`src/rtl/contador_cmd_gen.sv`:
```
// Command generator for an N-bit up/down counter: button presses become one-cycle
// clear/load/enable strobes with modulo-(LIMIT+1) wrap. Define AUTOREPEAT_EN for hold-to-repeat.
module contador_cmd_gen #(
  parameter int N          = 6,
  parameter int LIMIT      = 59,
  parameter int DELAY_CYC  = 8,
  parameter int PERIOD_CYC = 4
) (
  input  logic         clock_clk_in,
  input  logic         reset_rst_in,
  input  logic         btn_up_in,
  input  logic         btn_down_in,
  input  logic         btn_clr_in,
  input  logic         preset_load_in,
  input  logic [N-1:0] preset_in,
  input  logic [N-1:0] q_in,
  output logic         syn_clr_o,
  output logic         load_o,
  output logic         en_o,
  output logic         up_o,
  output logic [N-1:0] d_o,
  output logic         repeat_o
);

  // Encoding order is the priority order, so a plain compare picks the winner.
  typedef enum logic [2:0] {EV_NONE, EV_DOWN, EV_UP, EV_LOAD, EV_CLR} ev_t;

  localparam logic [N-1:0] C_LIMIT = N'(LIMIT);

  if (LIMIT < 1 || LIMIT > (1 << N) - 1 || DELAY_CYC < 2 || PERIOD_CYC < 2) begin : g_param_chk
    $error("contador_cmd_gen: illegal parameter set");
  end

  logic         r_prev_up, r_prev_dn, r_prev_clr;
  ev_t          r_pend;
  logic [N-1:0] r_pend_d;
  logic         r_syn_clr, r_load, r_en, r_up;
  logic [N-1:0] r_d;

  logic         w_press_up, w_press_dn, w_press_clr, w_both, w_guard;
  ev_t          w_new_ev, w_ev, w_issue;
  logic [N-1:0] w_new_d, w_ev_d;
  logic         w_syn_clr_nx, w_load_nx, w_en_nx, w_up_nx;
  logic [N-1:0] w_d_nx;

  // NOTE: every always_comb output gets a default first, so no path can infer a latch.
  always_comb begin
    w_press_up  = btn_up_in & ~r_prev_up;
    w_press_dn  = btn_down_in & ~r_prev_dn;
    w_press_clr = btn_clr_in & ~r_prev_clr;
    w_both      = btn_up_in & btn_down_in;
    w_guard     = r_syn_clr | r_load | r_en;
    w_new_d     = (preset_in > C_LIMIT) ? C_LIMIT : preset_in;
    w_new_ev    = EV_NONE;
    if (w_press_clr)                 w_new_ev = EV_CLR;
    else if (preset_load_in)         w_new_ev = EV_LOAD;
    else if (!w_both && w_press_up)  w_new_ev = EV_UP;
    else if (!w_both && w_press_dn)  w_new_ev = EV_DOWN;
    // A held event beats a newer one of equal rank.
    w_ev   = r_pend;
    w_ev_d = r_pend_d;
    if (w_new_ev > r_pend) begin
      w_ev   = w_new_ev;
      w_ev_d = w_new_d;
    end
  end

`ifdef AUTOREPEAT_EN
  typedef enum logic [1:0] {S_IDLE, S_DELAY, S_REPEAT} state_t;

  state_t      r_state, w_state_nx;
  logic [15:0] r_tmr, w_tmr_nx, w_tmr_lim;
  logic        r_dir, w_dir_nx, r_repeat;
  logic        w_held, w_at_lim, w_tick, w_fresh;

  always_comb begin
    w_held    = r_dir ? btn_up_in : btn_down_in;
    w_tmr_lim = (r_state == S_DELAY) ? 16'(DELAY_CYC - 1) : 16'(PERIOD_CYC - 1);
    w_at_lim  = (r_tmr == w_tmr_lim);
    w_tick    = (r_state != S_IDLE) && w_held && !w_both && !w_press_clr && w_at_lim;
    // Repeat ticks are never held over; a blocked tick is simply skipped.
    w_issue = EV_NONE;
    if (!w_guard) begin
      if (w_ev != EV_NONE) w_issue = w_ev;
      else if (w_tick)     w_issue = r_dir ? EV_UP : EV_DOWN;
    end
    w_fresh    = !w_guard && (w_ev == EV_UP || w_ev == EV_DOWN);
    w_state_nx = r_state;
    w_tmr_nx   = r_tmr + 16'd1;
    w_dir_nx   = r_dir;
    if (w_both || w_press_clr) begin
      w_state_nx = S_IDLE;
      w_tmr_nx   = '0;
    end else if (w_fresh) begin
      w_state_nx = S_DELAY;
      w_tmr_nx   = '0;
      w_dir_nx   = (w_ev == EV_UP);
    end else if (r_state == S_IDLE || !w_held) begin
      w_state_nx = S_IDLE;
      w_tmr_nx   = '0;
    end else if (w_at_lim) begin
      w_state_nx = S_REPEAT;
      w_tmr_nx   = '0;
    end
  end

  always_ff @(posedge clock_clk_in or posedge reset_rst_in) begin
    if (reset_rst_in) begin
      r_state  <= S_IDLE;
      r_tmr    <= '0;
      r_dir    <= 1'b0;
      r_repeat <= 1'b0;
    end else begin
      r_state  <= w_state_nx;
      r_tmr    <= w_tmr_nx;
      r_dir    <= w_dir_nx;
      r_repeat <= (w_state_nx == S_REPEAT);
    end
  end

  assign repeat_o = r_repeat;
`else
  always_comb w_issue = w_guard ? EV_NONE : w_ev;

  assign repeat_o = 1'b0;
`endif

  // Steps wrap by loading the opposite end instead of counting past it.
  always_comb begin
    w_syn_clr_nx = 1'b0;
    w_load_nx    = 1'b0;
    w_en_nx      = 1'b0;
    w_up_nx      = 1'b0;
    w_d_nx       = '0;
    unique case (w_issue)
      EV_CLR:  w_syn_clr_nx = 1'b1;
      EV_LOAD: begin
        w_load_nx = 1'b1;
        w_d_nx    = w_ev_d;
      end
      EV_UP: begin
        if (q_in >= C_LIMIT) w_load_nx = 1'b1;
        else begin
          w_en_nx = 1'b1;
          w_up_nx = 1'b1;
        end
      end
      EV_DOWN: begin
        if (q_in == '0 || q_in > C_LIMIT) begin
          w_load_nx = 1'b1;
          w_d_nx    = C_LIMIT;
        end else w_en_nx = 1'b1;
      end
      default: ;
    endcase
  end

  // NOTE: state uses non-blocking assignments so every register sees pre-edge values.
  always_ff @(posedge clock_clk_in or posedge reset_rst_in) begin
    if (reset_rst_in) begin
      r_prev_up  <= 1'b1;
      r_prev_dn  <= 1'b1;
      r_prev_clr <= 1'b1;
      r_pend     <= EV_NONE;
      r_pend_d   <= '0;
      r_syn_clr  <= 1'b0;
      r_load     <= 1'b0;
      r_en       <= 1'b0;
      r_up       <= 1'b0;
      r_d        <= '0;
    end else begin
      r_prev_up  <= btn_up_in;
      r_prev_dn  <= btn_down_in;
      r_prev_clr <= btn_clr_in;
      if (w_guard) begin
        r_pend   <= w_ev;
        r_pend_d <= w_ev_d;
      end else begin
        r_pend   <= EV_NONE;
      end
      r_syn_clr  <= w_syn_clr_nx;
      r_load     <= w_load_nx;
      r_en       <= w_en_nx;
      r_up       <= w_up_nx;
      r_d        <= w_d_nx;
    end
  end

  assign syn_clr_o = r_syn_clr;
  assign load_o    = r_load;
  assign en_o      = r_en;
  assign up_o      = r_up;
  assign d_o       = r_d;

endmodule

```
`config.mk`:
```
export PLATFORM = ihp-sg13g2
export DESIGN_NAME = contador_cmd_gen
export DESIGN_NICKNAME = d
export VERILOG_FILES = /design/src/rtl/contador_cmd_gen.sv
export SDC_FILE = /design/constraint.sdc
export NUM_CORES = 1
export LEC_CHECK = 0
export BUFFER_PORTS_ARGS = -buffer_cell sg13g2_buf_2
export CORE_MARGIN = 20
export CORE_UTILIZATION = 40
export CTS_BUF_LIST = sg13g2_buf_2
export DETAILED_ROUTE_END_ITERATION = 16
export GPL_ROUTABILITY_DRIVEN = 0
export GPL_TIMING_DRIVEN = 0
export PLACE_DENSITY = 0.66
export SLEW_MARGIN = 10
export SYNTH_ARGS = -nofsm -noshare
export SYNTH_HDL_FRONTEND = slang
export SYNTH_SLANG_ARGS = --single-unit
```
`constraint.sdc`:
```
create_clock -name clock_clk_in -period 1.8 [get_ports clock_clk_in]
set_clock_uncertainty 0.2 [all_clocks]
set_input_delay 0.54 -clock clock_clk_in [delete_from_list [all_inputs] [get_ports clock_clk_in]]
set_output_delay 0.54 -clock clock_clk_in [all_outputs]
set_load 0.03 [all_outputs]
```
# Word level (Yosys, flattened, before mapping)
# Index checks and enable logic that the tools add are counted.
[totals] reg_bits=22
[classes] order_cmp=4 n_eq_ne=4 mux=19 n_bitwise=9 n_reduce_logical=5
[op_table] operator="$mux 6" count=3
[op_table] operator="$gt 6x6->1 const B" count=2
[op_table] operator="$mux 3" count=4
[op_table] operator="$pmux 6 s2" count=1
[op_table] operator="$mux 1" count=7
[op_table] operator="$eq 3x2->1 const B" count=2
[op_table] operator="$ge 6x6->1 const B" count=1
[op_table] operator="$logic_not 6->1" count=1
[op_table] operator="$and 1x1->1" count=4
[op_table] operator="$mux 2" count=2
[op_table] operator="$eq 3x1->1 const B" count=1
[op_table] operator="$eq 3x3->1 const B" count=1
[op_table] operator="$gt 3x3->1" count=1
[op_table] operator="$not 1->1" count=3
[op_table] operator="$pmux 1 s3" count=1
[op_table] operator="$logic_and 1x1->1" count=2
[op_table] operator="$or 1x1->1" count=2
[op_table] operator="$pmux 1 s2" count=1
[op_table] operator="$logic_not 1->1" count=1
[op_table] operator="$logic_or 1x1->1" count=1

# Longest topological paths before layout
[logic_depth] word_depth=12 mapped_depth=6 ltp_nobuf=5

# Worst setup path before layout
# Ideal clock, no wire load.
[synth_path] path_type="input to register" from="in btn_down_in" to="reg r_pend_d[0]" setup_time_ns=0.122 arrival_time_ns=1.229 required_time_ns=1.478 path_slack_ns=0.249 cell_stages=6 n_path_buf=1 cell_sequence="nand3b_1 -> a21oi_1 -> a221oi_1 -> buf_4 -> nor2_2 -> mux2_1"
[synth_between] elab_chain_len=9 elab_cells_between_ends=11 cone_classes="order compare (1); mux (5); bitwise (2); reduce/logical (3)"
[synth_rtl] item="start: declaration" line="12" rtl="input logic btn_down_in,"
[synth_rtl] item="$and 1x1->1" line="51" rtl="w_both = btn_up_in & btn_down_in;"
[synth_rtl] item="$logic_not 1->1" line="57, 58"
[synth_rtl] item="$logic_and 1x1->1" line="58" rtl="else if (!w_both && w_press_dn) w_new_ev = EV_DOWN;"
[synth_rtl] item="$mux 1" line="58"
[synth_rtl] item="$mux 2 (*)" line="57" rtl="else if (!w_both && w_press_up) w_new_ev = EV_UP;"
[synth_rtl] item="$mux 2 (*)" line="56" rtl="else if (preset_load_in) w_new_ev = EV_LOAD;"
[synth_rtl] item="$mux 3 (*)" line="55" rtl="if (w_press_clr) w_new_ev = EV_CLR;"
[synth_rtl] item="$gt 3x3->1 (*)" line="62" rtl="if (w_new_ev > r_pend) begin"
[synth_rtl] item="$mux 6 (*)" line="62"
[synth_rtl] item="end signal: assignment" line="177" rtl="r_pend_d <= w_ev_d;"
[synth_rtl] item="end: declaration" line="36" rtl="logic [N-1:0] r_pend_d;"
# Every way passes the cells marked *; elsewhere a longest branch is shown, timed or not.
# A chain may end at the register's enable or synchronous reset.

# Worst setup path after layout
[layout_path] from="in btn_clr_in" to="reg r_d[0] (netlist: d_o[0])"
[layout_between] elab_chain_len=7 elab_cells_between_ends=9 cone_classes="order compare (1); eq/ne (2); mux (5); bitwise (1)"
[layout_rtl] item="start: declaration" line="13" rtl="input logic btn_clr_in,"
[layout_rtl] item="$and 1x1->1 (*)" line="50" rtl="w_press_clr = btn_clr_in & ~r_prev_clr;"
[layout_rtl] item="$mux 3 (*)" line="55"
[layout_rtl] item="$gt 3x3->1" line="62"
[layout_rtl] item="$mux 3" line="62"
[layout_rtl] item="$mux 3" line="123" rtl="always_comb w_issue = w_guard ? EV_NONE : w_ev;"
[layout_rtl] item="$eq 3x1->1 or $eq 3x2->1 (tied branches)" line="135" rtl="unique case (w_issue)"
[layout_rtl] item="$pmux 6 s2 (*)" line="135"
[layout_rtl] item="named net w_d_nx[0]" line="44" rtl="logic [N-1:0] w_d_nx;"
[layout_rtl] item="end signal: assignment" line="185" rtl="r_d <= w_d_nx;"
[layout_rtl] item="end: declaration" line="38" rtl="logic [N-1:0] r_d;"
# The timed path passes the listed nets; every way through them passes the cells marked *.

==> Implementation_results.wiki <==
{| class="wikitable"
! Metric !! Value
|-
| Result of the run || finished clean
|-
| Number of instances in the synthesized netlist || 114
|-
| Lkg Pwr || 164 nW
|-
| Layout Nets || 171
|-
| Number of port buffers || 27
|-
| Filler-free cell count of the finished design || 153
|-
| Number of register bits inferred by synthesis || 22
|-
| CP endpoint || d_o[0]
|-
| Pin count of the biggest net entering global routing || 9
|-
| Detailed-route DRC error count || 0
|-
| Count of final max-slew check failures || 0
|-
| DP Wirelength || 3.01 mm
|-
| Placed Instances || 146
|-
| R2R cell count || 6
|-
| Aggregate global routing overflow || 0
|-
| Maximum clock insertion buffer count || 2
|-
| Share of layout cells above drive strength 1 || 0.242
|-
| Final hold slack || 0.131 ns
|-
| Finished Cell Area || 2370 um^2
|-
| Number of max-fanout violations in the final report || 0
|-
| Worst slew slack as a fraction of its limit || 0.894
|-
| Die outline height || 111 um
|-
| Global-route wire length before repair || 5.94 mm
|-
| Routed vias/inst || 6.09
|-
| Fraction of power consumed by combinational cells || 0.350
|-
| Max-cap violation count || 0
|-
| Power density over cell area || 713 nW/um^2
|-
| Antenna violations before repair || 0
|-
| Share of the clock period used by the worst path || 0.921
|-
| Via count || 932
|-
| Post CTS Setup Buffer Count || 0
|-
| Unrepaired setup endpoints after global routing || false
|-
| YS warnings || 1
|-
| Seq/Total Area, Yosys || 0.529
|-
| Worst Path Arrival || 1.50 ns
|-
| Total number of placement rows || 18
|-
| Detail Route Metal4 WL || 88 um
|-
| Area of the die || 12400 um^2
|-
| Area delta synth->final || 16.6%
|-
| Final-layout fill cell count || 296
|-
| Largest cells by area after synthesis || dfrbpq_1, mux2_1, a221oi_1
|-
| Sinks on the clock net || 22
|-
| Metal3 wire len || 1.68 mm
|-
| Area after DPL || 2320 um^2
|-
| Cts-stage hold buffer count || 0
|-
| Internal power || 1.22 mW
|-
| Initial Util || 0.421
|-
| Power share of the clock group || 0.098
|-
| Drt initial violations || 61
|-
| Tap Count || 0
|-
| Leading cell type in the layout, fill and taps excluded || buf_2
|-
| Setup violators final || 0
|-
| Worst vdd rail ir drop || 7.24 mV
|-
| CP startpoint kind || input port
|-
| Clock Tree Root || buf_2
|-
| Finished Core Util || 0.491
|-
| Share of total power in sequential cells || 0.552
|-
| Floorplan die width || 111 um
|-
| WP data required || 1.64 ns
|-
| Final Routed Wirelength || 3.72 mm
|-
| Flop-to-flop setup slack || 0.24 ns
|-
| Synthesized area per cell || 17.9 um^2
|-
| Power dissipated by switching net loads || 468 uW
|-
| Global-route total usage across every layer || 0.0439
|-
| Clock-pin slew of the registers on the worst-case setup and hold paths || 0.07 ns
|-
| Max FO, Critical Path || 8
|-
| Yosys top cell area share || 0.529
|-
| Reg-to-reg critical path startpoint || syn_clr_o
|-
| CP Launch Point || btn_clr_in
|-
| TritonCTS clock tree || done
|-
| Number of buffers added by the clock tree synthesis step || 5
|-
| Num ports || 29
|-
| Final critical-path required period || 1.66 ns
|-
| Clock network latency to the later pin of the worst-skew pair || 0.20 ns
|-
| Largest area contributor in the netlist || dfrbpq_1
|-
| Wire length on Metal2 || 1.95 mm
|-
| Hold/Removal Path Class || flip-flop to flip-flop
|-
| Pin slew with the least headroom to its limit || 0.267 ns
|-
| Setup CP Type || input port to flip-flop
|-
| Inserted Diodes || 0
|-
| Power, Total || 1.69 mW
|-
| Hold violation count in the final report || 0
|-
| Via count of the first global-routing pass || 978
|-
| Gates resized, CTS repair || 0
|-
| TritonRoute pass-1 iters || 4
|-
| Reg-to-reg endpoint || d_o[0]
|-
| Setup crit end kind || flip-flop
|-
| Synthesized cell area || 2040 um^2
|-
| Detailed-route wire length per cell || 24.3 um
|-
| ANT nets after route || 0
|-
| Max Clk Rate || 603 MHz
|-
| Switching Fraction || 0.277
|-
| Count of cell types in the netlist || 28
|-
| H-tree Lvls || 2
|-
| Synthesized Nets || 132
|-
| Core box area || 4830 um^2
|-
| Most frequent cells in the layout || buf_2, dfrbpq_1, inv_1
|}
==> cells in the mapped netlist (all sizes together) <==
cell type,instances
a21o,4
a21oi,6
a221oi,5
a22oi,1
and2,5
and3,2
and4,1
buf,3
dfrbpq,22
inv,12
mux2,10
nand2,4
nand2b,4
nand3,8
nand3b,1
nand4,2
nor2,8
nor2b,2
nor3,4
o21ai,5
or2,3
or4,1
tielo,1
==> how the worst min path moves through the flow <==
stage,from,endpoint,slack [ns],depth (start not counted)
6_report,r_pend_d[1],r_pend_d[1],0.13,1
2_1_floorplan,r_pend_d[0],r_pend_d[0],0.1,1
5_1_grt,r_pend_d[1],r_pend_d[1],0.14,1
4_1_cts,r_pend_d[1],r_pend_d[1],0.13,1
3_5_place_dp,r_pend_d[1],r_pend_d[1],0.11,1
3_3_place_gp,r_pend_d[1],r_pend_d[1],0.11,1
==> layout make-up <==
| class | count | area (um^2) | share of cell area |
|---|---|---|---|
| multi-input combinational | 76 | 840 | 0.354 |
| inverter | 12 | 65.3 | 0.0275 |
| timing repair buffer | 32 | 281 | 0.119 |
| sequential | 22 | 1080 | 0.454 |
| clock inverter | 2 | 10.9 | 0.00459 |
| buffer | 3 | 45.4 | 0.0191 |
| clock buffer | 5 | 45.4 | 0.0191 |
| tie | 1 | 7.26 | 0.00306 |
==> flip-flops by register name, indices dropped and copies added (netlist names) <==
register and flops:
r_pend_d 6, r_prev_clr 1, r_pend 3, d_o 6
syn_clr_o 1, load_o 1, r_prev_up 1, r_prev_dn 1
en_o 1, up_o 1
==> critical path: stages <==
cell and delay, ns:
buf_2 0.07, a21oi_1 0.11, and2_2 0.15, buf_8 0.08, buf_1 0.14, nand3_1 0.21, a221oi_1 0.21
==> metrics by stage <==
stage,setup TNS [ns],setup slack [ns]
floorplan,0,0.249
global placement,0,0.0504
detailed placement,-0.0593,-0.0527
CTS,0,0.151
global route,0,0.0121
finish,0,0.142
==> cells by family (layout without fill, tap and decap cells) <==
logic type,Yosys count,in the layout,share of synthesized area
and+or+nand+nor,45,45,0.209
DFF,22,22,0.529
AOI/OAI and AO/OA,21,21,0.115
buffers and inverters,15,54,0.0544
muxes,10,10,0.0891
other,1,1,0.00357
==> power by group through the flow <==
stage	clock (mW)	sequential, mW	combinational, mW
CTS	0.168	0.936	0.595
detailed placement	0	0.948	0.590
global placement	0	0.944	0.570
global route	0.185	0.944	0.645
finish	0.165	0.934	0.592
floorplan	0	0.992	0.390
==> metal layers <==
metal | GRT usage | share of wire
Metal2 | 0.112 | 0.53
Metal3 | 0.0695 | 0.45
Metal4 | 0 | 0.024
Metal5 | 0 | 0
No activity file was read; power rests on OpenSTA's default activity.
